==> src/rtl/instruction_fetch.sv <==
`default_nettype none
// ============================================================================
// Module   : instruction_fetch
// Purpose  : Fetch stage feeding instruction_decoder. Holds the PC, fetches
//            one word at a time from instruction memory over a req/ack
//            handshake, and presents it on instr_data/instr_pc/instr_en until
//            the decoder takes it. Redirects squash in-flight or held words.
// Ports    : clk, rst             - clock, synchronous active-high reset
//            imem_req/imem_addr   - memory request and word address (out)
//            imem_ack/imem_rdata  - one-cycle ack and its data (in)
//            instr_data/instr_pc  - fetched word and its PC (out)
//            instr_en             - instr_data/instr_pc valid (out)
//            instr_ready          - decoder accepts (in)
//            redirect_valid/_pc   - one-cycle redirect strobe and target (in)
// Revision : 1.0  initial release
// ============================================================================
module instruction_fetch #(
  parameter logic [31:0] RESET_PC = 32'h0000_0000
) (
  input  logic        clk,
  input  logic        rst,
  output logic        imem_req,
  output logic [31:0] imem_addr,
  input  logic        imem_ack,
  input  logic [31:0] imem_rdata,
  output logic [31:0] instr_data,
  output logic [31:0] instr_pc,
  output logic        instr_en,
  input  logic        instr_ready,
  input  logic        redirect_valid,
  input  logic [31:0] redirect_pc
);

  typedef enum logic [1:0] {
    ST_IDLE = 2'd0,
    ST_REQ  = 2'd1,
    ST_HOLD = 2'd2
  } state_t;

  state_t      state_q, state_d;
  logic [31:0] pc_q, pc_d;
  logic        squash_q, squash_d;
  logic        imem_req_q, imem_req_d;
  logic [31:0] imem_addr_q, imem_addr_d;
  logic        instr_en_q, instr_en_d;
  logic [31:0] instr_data_q, instr_data_d;
  logic [31:0] instr_pc_q, instr_pc_d;

  // Redirect targets are word aligned; low bits are simply dropped.
  logic [31:0] redir_target;
  assign redir_target = {redirect_pc[31:2], 2'b00};

  // Address to use when a squashed ack returns: a redirect arriving in the
  // same cycle wins, otherwise the pc already loaded by an earlier redirect.
  logic [31:0] resume_pc;
  assign resume_pc = redirect_valid ? redir_target : pc_q;

  always_comb begin
    state_d      = state_q;
    pc_d         = pc_q;
    squash_d     = squash_q;
    imem_req_d   = imem_req_q;
    imem_addr_d  = imem_addr_q;
    instr_en_d   = instr_en_q;
    instr_data_d = instr_data_q;
    instr_pc_d   = instr_pc_q;

    case (state_q)
      ST_IDLE: begin
        pc_d        = resume_pc;
        state_d     = ST_REQ;
        imem_req_d  = 1'b1;
        imem_addr_d = resume_pc;
      end

      ST_REQ: begin
        if (imem_ack) begin
          if (!squash_q && !redirect_valid) begin
            instr_data_d = imem_rdata;
            instr_pc_d   = imem_addr_q;
            instr_en_d   = 1'b1;
            pc_d         = pc_q + 32'd4;
            imem_req_d   = 1'b0;
            state_d      = ST_HOLD;
          end else begin
            // Stale response: drop it and reissue at the redirect target.
            squash_d    = 1'b0;
            pc_d        = resume_pc;
            imem_addr_d = resume_pc;
          end
        end else if (redirect_valid) begin
          // Request is still outstanding, so imem_addr must not move yet;
          // remember to throw away the response when it arrives.
          squash_d = 1'b1;
          pc_d     = redir_target;
        end
      end

      ST_HOLD: begin
        if (redirect_valid) begin
          instr_en_d  = 1'b0;
          pc_d        = redir_target;
          imem_req_d  = 1'b1;
          imem_addr_d = redir_target;
          state_d     = ST_REQ;
        end else if (instr_ready) begin
          instr_en_d  = 1'b0;
          imem_req_d  = 1'b1;
          imem_addr_d = pc_q;
          state_d     = ST_REQ;
        end
      end

      default: begin
        state_d    = ST_IDLE;
        imem_req_d = 1'b0;
        instr_en_d = 1'b0;
      end
    endcase
  end

  always_ff @(posedge clk) begin
    if (rst) begin
      state_q      <= ST_IDLE;
      pc_q         <= RESET_PC;
      squash_q     <= 1'b0;
      imem_req_q   <= 1'b0;
      imem_addr_q  <= RESET_PC;
      instr_en_q   <= 1'b0;
      instr_data_q <= 32'd0;
      instr_pc_q   <= 32'd0;
    end else begin
      state_q      <= state_d;
      pc_q         <= pc_d;
      squash_q     <= squash_d;
      imem_req_q   <= imem_req_d;
      imem_addr_q  <= imem_addr_d;
      instr_en_q   <= instr_en_d;
      instr_data_q <= instr_data_d;
      instr_pc_q   <= instr_pc_d;
    end
  end

  assign imem_req   = imem_req_q;
  assign imem_addr  = imem_addr_q;
  assign instr_en   = instr_en_q;
  assign instr_data = instr_data_q;
  assign instr_pc   = instr_pc_q;

endmodule
`default_nettype wire
==> config.mk <==
export PLATFORM = ihp-sg13g2
export DESIGN_NAME = instruction_fetch
export DESIGN_NICKNAME = d
export VERILOG_FILES = /design/src/rtl/instruction_fetch.sv
export SDC_FILE = /design/constraint.sdc
export NUM_CORES = 1
export LEC_CHECK = 0
export BUFFER_PORTS_ARGS = -buffer_cell sg13g2_buf_2
export CAP_MARGIN = 15
export CORE_MARGIN = 35
export CORE_UTILIZATION = 44
export DETAILED_ROUTE_END_ITERATION = 10
export PLACE_DENSITY = 0.72
export SYNTH_ARGS = -nofsm -noshare
export SYNTH_HDL_FRONTEND = slang
export SYNTH_SLANG_ARGS = --single-unit
==> constraint.sdc <==
create_clock -name clk -period 1.7 [get_ports clk]
set_input_delay 0.34 -clock clk [delete_from_list [all_inputs] [get_ports clk]]
set_output_delay 0.34 -clock clk [all_outputs]
set_load 0.02 [all_outputs]
# [Yosys cells after proc, flatten, opt, wreduce, memory -nomap -nowiden]
# Cells that the tools add are included.
# Widths: inputs -> output; s select.
[word_totals] rom_bits=0 out_inout_bits=98 mem_count=0 regBits=133 latchBits=0 wordCells=57 in_bits=69 mem_bits_rw=0
[op_classes] n_shift=0 bitwise=1 mul=0 mux=27 div=0 n_reduce_logical=13 n_lt_le_gt_ge=0 eq_ne=7 addsub=1
[ops] op="$mux 32" count=7
[ops] op="$pmux 32 s3" count=1
[ops] op="$pmux 32 s2" count=1
[ops] op="$add 32x3->32 const B" count=1
[ops] op="$mux 1" count=11
[ops] op="$reduce_and 3->1" count=3
[ops] op="$mux 2" count=4
[ops] op="$ne 2x2->1 const B" count=4
[ops] op="$reduce_and 4->1" count=2
[ops] op="$pmux 1 s3" count=2
[ops] op="$pmux 2 s3" count=1
[ops] op="$reduce_bool 2->1" count=2
[ops] op="$ne 3x3->1 const B" count=1
[ops] op="$reduce_bool 3->1" count=1
[ops] op="$eq 2x1->1 const B" count=1
[ops] op="$eq 2x2->1 const B" count=1
[ops] op="$logic_not 1->1" count=2
[ops] op="$logic_not 2->1" count=1
[ops] op="$reduce_or 2->1" count=1
[ops] op="$logic_and 1x1->1" count=1
[ops] op="$not 1->1" count=1

# [Depth between registers and ports, before layout]
# Gate-level depths: netlist of run 1.
[logic_depth] ltp_word=5 depth_mapped=9 depth_no_buf=5

# [Worst setup path before layout of run 1]
# OpenSTA, ideal clock, no wires.
[synth_path] path_kind="register to register" startpoint="register pc_q[2]" endpoint="register pc_q[25]" path_stages_with_launch=9 setup_time_ns=0.128 slack_ns=0.426 path_buffers=3 period_less_slack_ns=1.274 t_arrival_ns=1.147 path_cell_list="dfrbpq_1 buf_8 nand4_1 buf_4 or4_1 buf_4 nor4_2 mux2_1 o21ai_1"
[synth_between] elab_chain_cells=4
[synth_rtl] element="start, declared" line_no="41" source="logic [31:0] pc_q, pc_d;"
[synth_rtl] element="start signal, assigned" line_no="134" source="pc_q <= pc_d;"
[synth_rtl] element="$add 32x3->32" line_no="82" source="pc_d = pc_q + 32'd4;"
[synth_rtl] element="$mux 32" line_no="78" source="if (!squash_q && !redirect_valid) begin"
[synth_rtl] element="$mux 32" line_no="77" source="if (imem_ack) begin"
[synth_rtl] element="$pmux 32 s2" line_no="68" source="case (state_q)"
# No other way between the ends.
# A chain may end at the register's enable or synchronous reset.

# [Worst setup path after layout of run 1]
[layout_path] startpoint="register pc_q[3]" endpoint="register pc_q[29]"
# The elaborated chain is that of the path after synthesis.

==> results.cfg, run 1 <==
[floorplan]
fp.dieH_um = 237
die_w_um = 237
fp.dieArea_um2 = 56200
tap_cells = 0
fp-row-count = 43
core_um2 = 27100
start_util = 0.453
ios = 167

[timing]
fin_tns_setup_ns = 0
fin_crit_ns = 1.48
timing.hold.ws_ns = 0.143
hold_viol_final = 0
finalWorstSetupSlack_ns = 0.219
timing.final.crit_share = 0.871
worstMarginPinSlew_ns = 0.355
fmax_mhz = 675
slew_viol_final = 0
setup_viol = 0
rsz0062_at_grt = no
slew_headroom = 0.859
drv_fanout = 1
finClkSkew_ns = 0.0128

[clocking]
clk_pin_slew_ns = 0.02
cts_buffers = 49
holdBufCountCts = 0
cts_resized = 0
cts_root_buf = buf_8
cts_tree = done
ctsHtreeMaxLevel = 5
clock_sinks = 132
cts_setup_buffers = 0
insertion_delay_ns = 0.37
cts_buffer_depth = 3

[worst_setup_path]
reg2reg_slack_ns = 0.22
startpoint = pc_q[3]$_SDFFE_PP0P_
crit_end = pc_q[29]$_SDFFE_PP0P_
endpoint_kind = flip-flop
r2r_start = pc_q[3]$_SDFFE_PP0P_
worstPathArrival_ns = 1.71
crit_path_max_fanout = 7
critPathLaunchType = flip-flop
worstSetupPathType = flip-flop to flip-flop
required_ns = 1.93
r2r_cells = 6
reg2reg_to = pc_q[29]$_SDFFE_PP0P_

[placement]
pre_cts_slack_ns = 0.165
gp_routability_congestion = 0.522
place_area_um2 = 14900
portBuffers = 164
dp.final_hpwl_um = 24400
place_inst = 1091

[yosys]
synthMuxAreaShare = 0.0356
synth_comb_area_leader = simple AND/OR/NAND/NOR gates
syn-cell-area_um2 = 12300
synth-compound-area-share = 0.124
synth_cells = 770
synthSimpleGateAreaFrac = 0.253
yosysWarnings = 1
ys_ff_latch = 132
synthDistinctLibCells = 32
synth.avg_cell_area_um2 = 15.9
ys_seq_area_frac = 0.527
synth_xor_area_frac = 0.00118

[route]
drt_iter0_drc = 259
wl_um = 30400
num_vias = 6236
drc = 0
detail-route-antenna-nets = 0
viasPerCell = 5.45
drt_first_pass_iters = 4
wire_per_inst_um = 26.6

[finish]
area_delta_synth_final_pct = 33.5
n_antenna_cell = 0
mostFrequentLayoutCell = buf_2
nFillCells = 1452
final_cell_mix = buf_2 (171), nand2_1 (157), dfrbpq_1 (132), tiehi (132), a21oi_1 (88)
drive_above_1_share = 0.206
fin_cells = 1144
utilization = 0.605
fin_area_um2 = 16400
fin_nets = 1211

[hold_path]
min_path_type = input port to flip-flop

[flow_run]
maxCapViolations = 0

[grt]
grt_pass1_vias = 6438
grtUsageTotal = 0.0709
antenna_found_initial = 0
grt_max_degree = 17
grt_pass1_wl_um = 44700
gr-total-overflow = 0

[power_and_ir_drop]
power.leakage_nw = 764
peakVddDrop_mv = 23.6
power_per_cell_area_nw_per_um2 = 557
power_mw = 9.12

[outcome]
status = finished, violations left
violations = max-fanout violations
[synth_stat cells]
library cell  number  area [um^2]
a21o_1             6         76.2
nor2_1            82          595
nor2_2             1         10.9
nand3b_1           4         50.8
a221oi_1           9          131
nor4_1             3         32.7
and4_1             4         58.1
nand2_1          157         1140
buf_1             37          269
mux2_1            23          417
nor2b_1            1         9.07
nand4_1           11          120
or4_1              5         72.6
nor4_2             7          152
a22oi_1            8         86.8
nor3_2             1         16.3
nor3_1            48          435
nand2b_1           4         36.3
and2_1            13          118
inv_1             20          109
and3_1             5         63.5
or2_1              4         36.3
mux2_2             1         20.0
nand3_1           18          163
xnor2_1            1         14.5
buf_4              6         87.1
a21oi_1           88          798
o21ai_1           47          426
buf_8              3         70.8
dfrbpq_1         132         6470
tiehi              1         7.26
buf_2             20          181
[how the worst min path moves through the flow]
| stage | start | to | slack [ns] | cells past startpoint |
|---|---|---|---|---|
| finish | imem_rdata[1] | instr_data[1]$_SDFFE_PP0P_ | 0.14 | 3 |
| detailed placement | pc_q[0]$_SDFFE_PP0P_ | pc_q[0]$_SDFFE_PP0P_ | 0.28 | 1 |
| global route | imem_rdata[1] | instr_data[1]$_SDFFE_PP0P_ | 0.11 | 3 |
| global placement | pc_q[0]$_SDFFE_PP0P_ | pc_q[0]$_SDFFE_PP0P_ | 0.28 | 1 |
| floorplan | pc_q[0]$_SDFFE_PP0P_ | pc_q[0]$_SDFFE_PP0P_ | 0.25 | 1 |
| CTS | imem_rdata[1] | instr_data[1]$_SDFFE_PP0P_ | 0.12 | 3 |
[critical path, stage by stage, from the launching register on]
cell	delay, ns
dfrbpq_1	0.24
nand4_1	0.17
buf_1	0.19
nor4_2	0.27
nand4_1	0.19
mux2_1	0.17
nor4_2	0.13
[layer usage]
layer	up-vias	wire, um	track usage
Metal5	-	17	0
Metal3	136	13500	0.114
Metal1	3340	-	-
Metal4	2	798	0.00101
Metal2	2758	16100	0.175
[flip-flops by register name (all words and copies together) (netlist names)]
register,count
imem_addr,32
pc_q,32
instr_data,32
instr_en,1
squash_q,1
instr_pc,32
state_q,2
[logic make-up after synthesis]
| family | Yosys count |
|---|---|
| and+or+nand+nor | 368 |
| AOI/OAI and AO/OA | 158 |
| DFF | 132 |
| buffers and inverters | 86 |
| muxes | 24 |
| xor gates and xnor gates | 1 |
| other | 1 |
[final cells by class]
cell class / count / area, um^2 / share of cell area
clock buffer: 49 / 1500 / 0.0918
clock inverter: 4 / 21.8 / 0.00133
inverter: 20 / 109 / 0.00665
multi-input combinational: 551 / 5080 / 0.310
sequential: 132 / 6470 / 0.395
tie: 132 / 958 / 0.0585
timing repair buffer: 256 / 2240 / 0.137
[power breakdown]
part	total, mW	switching, mW	internal [mW]
combinational	0.682	0.416	0.266
clock	3.93	1.14	2.79
sequential	4.50	0.0897	4.41
(Power assumes the default switching activity.)
==> inputs of run 2 (changes only) <==
- clock period: 1.7 -> 1.56 ns (I/O delays scaled with it)
==> run 2 against run 1 <==
  * The run still ends with max-fanout violations unresolved
  * Die area stayed put
  * Critical path depth is the same
  * Clock-buffer cell count stayed put
  * Final area up 0.76%
  * Highest routed layer unchanged
  * Fmax about the same
  * Routed wire length up 2.0%
  * Clock power rose by 8.7%
  * Non-clock buffer count up 14
  * First-iteration DRC count up 19%
  * Hold slack got worse by 0.036 ns
  * Sequential share of layout area is 0.30 points lower
==> results.cfg, run 2 (same netlist as run 1, synthesis figures left out) <==
[timing]
worstMarginPinSlew_ns = 0.285
finalWorstSetupSlack_ns = 0.0780
slew_headroom = 0.886
slew_viol_final = 0
hold_viol_final = 0
fmax_mhz = 675
drv_fanout = 1
setup_viol = 0
timing.final.crit_share = 0.950
rsz0062_at_grt = no
fin_tns_setup_ns = 0
finClkSkew_ns = 0.0109
fin_crit_ns = 1.48

[clocking]
holdBufCountCts = 0
cts_buffers = 49
insertion_delay_ns = 0.37
ctsHtreeMaxLevel = 5
cts_buffer_depth = 3
cts_setup_buffers = 0
cts_tree = done
clock_sinks = 132
cts_resized = 0
cts_root_buf = buf_8
clk_pin_slew_ns = 0.02

[finish]
n_antenna_cell = 0
drive_above_1_share = 0.208
fin_nets = 1225
fin_cells = 1158
area_delta_synth_final_pct = 34.5
mostFrequentLayoutCell = buf_2
fin_area_um2 = 16500
final_cell_mix = buf_2 (175), nand2_1 (157), dfrbpq_1 (132), tiehi (132)
nFillCells = 1478

[outcome]
violations = max-fanout violations
status = finished, violations left

[floorplan]
tap_cells = 0
fp.dieArea_um2 = 56200
fp.dieH_um = 237
die_w_um = 237
fp-row-count = 43
start_util = 0.453
core_um2 = 27100
ios = 167

[route]
drt_first_pass_iters = 4
drc = 0
wl_um = 31000
wire_per_inst_um = 26.8
drt_iter0_drc = 308
viasPerCell = 5.44
num_vias = 6298
detail-route-antenna-nets = 0

[placement]
portBuffers = 164
place_area_um2 = 15000
dp.final_hpwl_um = 24900
gp_routability_congestion = 0.522
place_inst = 1105
pre_cts_slack_ns = 0.0952

[grt]
grt_pass1_vias = 6407
grt_max_degree = 17
grt_util_metal4 = 0.000856
grtUsageTotal = 0.0723
metal2_usage = 0.180
gr-usage-metal3 = 0.115
gr-total-overflow = 0
busiest_layer = Metal2
antenna_found_initial = 0
grt_pass1_wl_um = 45400

[power_and_ir_drop]
power_per_cell_area_nw_per_um2 = 603
peakVddDrop_mv = 9.66
power.leakage_nw = 755

[worst_setup_path]
startpoint = pc_q[4]$_SDFFE_PP0P_
worstPathArrival_ns = 1.72
endpoint_kind = flip-flop
crit_end = pc_q[29]$_SDFFE_PP0P_
critPathLaunchType = flip-flop
path_cells = nand4_1, buf_1, nor4_2, nand4_1, mux2_1, nor4_2
crit_path_max_fanout = 5
slowest_stage = nor4_2
r2r_start = pc_q[4]$_SDFFE_PP0P_
cpPeakStageDelay_ns = 0.25
r2r_cells = 6
reg2reg_to = pc_q[29]$_SDFFE_PP0P_
worstSetupPathType = flip-flop to flip-flop
reg2reg_slack_ns = 0.08
required_ns = 1.80

[hold_path]
min_path_type = input port to flip-flop

[flow_run]
maxCapViolations = 0
## run 2: cell types whose count changed in the layout (fill, tap and decap cells not counted), sizes merged
cell,delta
buf,+14
## run 2: metal layers
metal / vias to the layer above / routed length [um]
Metal3: 130 / 13600
Metal1: 3376 / -
Metal5: - / 13
Metal4: 3 / 690
Metal2: 2789 / 16700
## run 2: worst min path at each step
stage	cells after the start	endpoint	start
global route	3	instr_data[19]$_SDFFE_PP0P_	imem_rdata[19]
floorplan	1	pc_q[0]$_SDFFE_PP0P_	pc_q[0]$_SDFFE_PP0P_
detailed placement	1	pc_q[1]$_SDFFE_PP0P_	pc_q[1]$_SDFFE_PP0P_
finish	3	instr_data[12]$_SDFFE_PP0P_	imem_rdata[12]
CTS	3	instr_data[0]$_SDFFE_PP0P_	imem_rdata[0]
global placement	1	pc_q[1]$_SDFFE_PP0P_	pc_q[1]$_SDFFE_PP0P_
## run 2: stage by stage
step	hold slack, ns	power, mW	utilization
after floorplan	0.255	5.36	-
after global placement	0.280	5.69	0.553
after detailed placement	0.280	5.70	0.553
after CTS	0.0874	9.98	0.610
after global routing	0.0608	10.3	0.610
final	0.107	9.95	0.610
## run 2: layout make-up
cell class	count	area [um^2]	area share
clock buffer	49	1500	0.0911
clock inverter	4	21.8	0.00132
inverter	20	109	0.00660
multi-input combinational	551	5080	0.308
sequential	132	6470	0.392
tie	132	958	0.0580
timing repair buffer	270	2360	0.143
## run 2: report_power, final
part           switching [mW]  internal, mW
clock                    1.23          3.04
sequential             0.0928          4.81
combinational           0.468         0.299
## run 2: critical path, delay by kind of cell, from the launching register on
kind / cells / cell delay, ns
AND/OR/NAND/NOR: 4 / 0.80
flip-flops: 1 / 0.21
buffers and inverters: 1 / 0.18
multiplexers: 1 / 0.17
==> inputs of run 3 (changes only) <==
- MAX_ROUTING_LAYER: not set -> Metal4
==> run 3 against run 2 <==
  * The run still ends with max-fanout violations unresolved
  * Highest routed layer is now Metal4
  * Clock power about the same
  * Hold slack about the same
  * Largest power group unchanged
  * Critical path type unchanged
  * Routed wire length decreased by 0.28%
  * Largest cell class unchanged
  * Sequential share of layout area unchanged
  * Total power about the same
  * Global-route usage increased by 2.8 points
==> results.cfg, run 3 (same netlist as run 1, synthesis figures left out) <==
[route]
drt_iter0_drc = 309
viasPerCell = 5.45
drc = 0
wl_um = 30900
num_vias = 6309
detail-route-antenna-nets = 0
wire_per_inst_um = 26.7
drt_first_pass_iters = 5

[timing]
timing.hold.ws_ns = 0.107
slew_headroom = 0.888
slew_viol_final = 0
setup_viol = 0
finClkSkew_ns = 0.0113
drv_fanout = 1
hold_viol_final = 0
fin_tns_setup_ns = 0
worstMarginPinSlew_ns = 0.281
fmax_mhz = 673
fin_crit_ns = 1.49
timing.final.crit_share = 0.953
rsz0062_at_grt = no

[outcome]
status = finished, violations left
violations = max-fanout violations

[hold_path]
hold_path_depth = 3
min_path_type = input port to flip-flop

[clocking]
holdBufCountCts = 0
insertion_delay_ns = 0.37
clk_pin_slew_ns = 0.02
cts_root_buf = buf_8
clock_sinks = 132
cts_buffers = 49
cts_resized = 0
cts_buffer_depth = 3
ctsHtreeMaxLevel = 5
cts_tree = done
cts_setup_buffers = 0

[grt]
grt_pass1_vias = 6433
grt_max_degree = 17
grt_pass1_wl_um = 45600
gr-total-overflow = 0
grtUsageTotal = 0.100
antenna_found_initial = 0

[finish]
area_delta_synth_final_pct = 34.5
final_cell_mix = buf_2 (175), nand2_1 (157), dfrbpq_1 (132), tiehi (132)
fin_nets = 1225
mostFrequentLayoutCell = buf_2
drive_above_1_share = 0.208
n_antenna_cell = 0

[floorplan]
start_util = 0.453
fp.dieArea_um2 = 56200
fp.dieH_um = 237
ios = 167
fp-row-count = 43
die_w_um = 237
core_um2 = 27100
tap_cells = 0

[worst_setup_path]
critPathLaunchType = flip-flop
worstPathArrival_ns = 1.72
required_ns = 1.80
crit_path_max_fanout = 5
r2r_cells = 6
endpoint_kind = flip-flop
worstSetupPathType = flip-flop to flip-flop

[power_and_ir_drop]
power.leakage_nw = 755
power_per_cell_area_nw_per_um2 = 602
peakVddDrop_mv = 9.66

[placement]
portBuffers = 164
gp_routability_congestion = 0.648
dp.final_hpwl_um = 24900

[flow_run]
maxCapViolations = 0
[run 3: cell counts in the layout (fill, tap and decap cells not counted)]
No cell type changed its count.
[run 3: worst max-delay path: stages (launching register included)]
cell and delay (ns):
dfrbpq_1 0.21, nand4_1 0.22, buf_1 0.18, nor4_2 0.25, nand4_1 0.20, mux2_1 0.17, nor4_2 0.12
[run 3: per-stage QoR]
step / utilization / std cells / cell area (um^2) / power [mW] / setup WS, ns
finish: 0.610 / 1158 / 16500 / 9.94 / 0.0732
global route: 0.610 / 1158 / 16500 / 10.3 / 0.000950
CTS: 0.610 / 1158 / 16500 / 9.98 / 0.102
detailed placement: 0.553 / 1105 / 15000 / 5.70 / 0.0952
global placement: 0.553 / 1105 / 15000 / 5.69 / 0.0990
floorplan: - / 901 / 13200 / 5.36 / 0.286
[run 3: routing by layer]
metal / wire [um] / share of wire / track usage
Metal5: 0 / 0 / -
Metal4: 719 / 0.023 / 0.000856
Metal3: 13500 / 0.44 / 0.115
Metal2: 16700 / 0.54 / 0.181
[run 3: layout make-up]
| class | instances | area, um^2 |
|---|---|---|
| fill | 1478 | 10600 |
| sequential | 132 | 6470 |
| multi-input combinational | 551 | 5080 |
| timing repair buffer | 270 | 2360 |
| clock buffer | 49 | 1500 |
| tie | 132 | 958 |
| inverter | 20 | 109 |
| clock inverter | 4 | 21.8 |
[run 3: final timing paths]
check | end | slack, ns | startpoint
setup / recovery | pc_q[29]$_SDFFE_PP0P_ | 0.07 | pc_q[4]$_SDFFE_PP0P_
hold / removal | instr_data[12]$_SDFFE_PP0P_ | 0.11 | imem_rdata[12]
setup reg to reg | pc_q[29]$_SDFFE_PP0P_ | 0.07 | pc_q[4]$_SDFFE_PP0P_
hold reg to reg | pc_q[1]$_SDFFE_PP0P_ | 0.29 | pc_q[1]$_SDFFE_PP0P_
[run 3: report_power, final]
part           switching, mW  total (mW)  internal [mW]
Sequential            0.0922        4.90           4.81
Combinational          0.466       0.765          0.299
Clock                   1.23        4.27           3.04
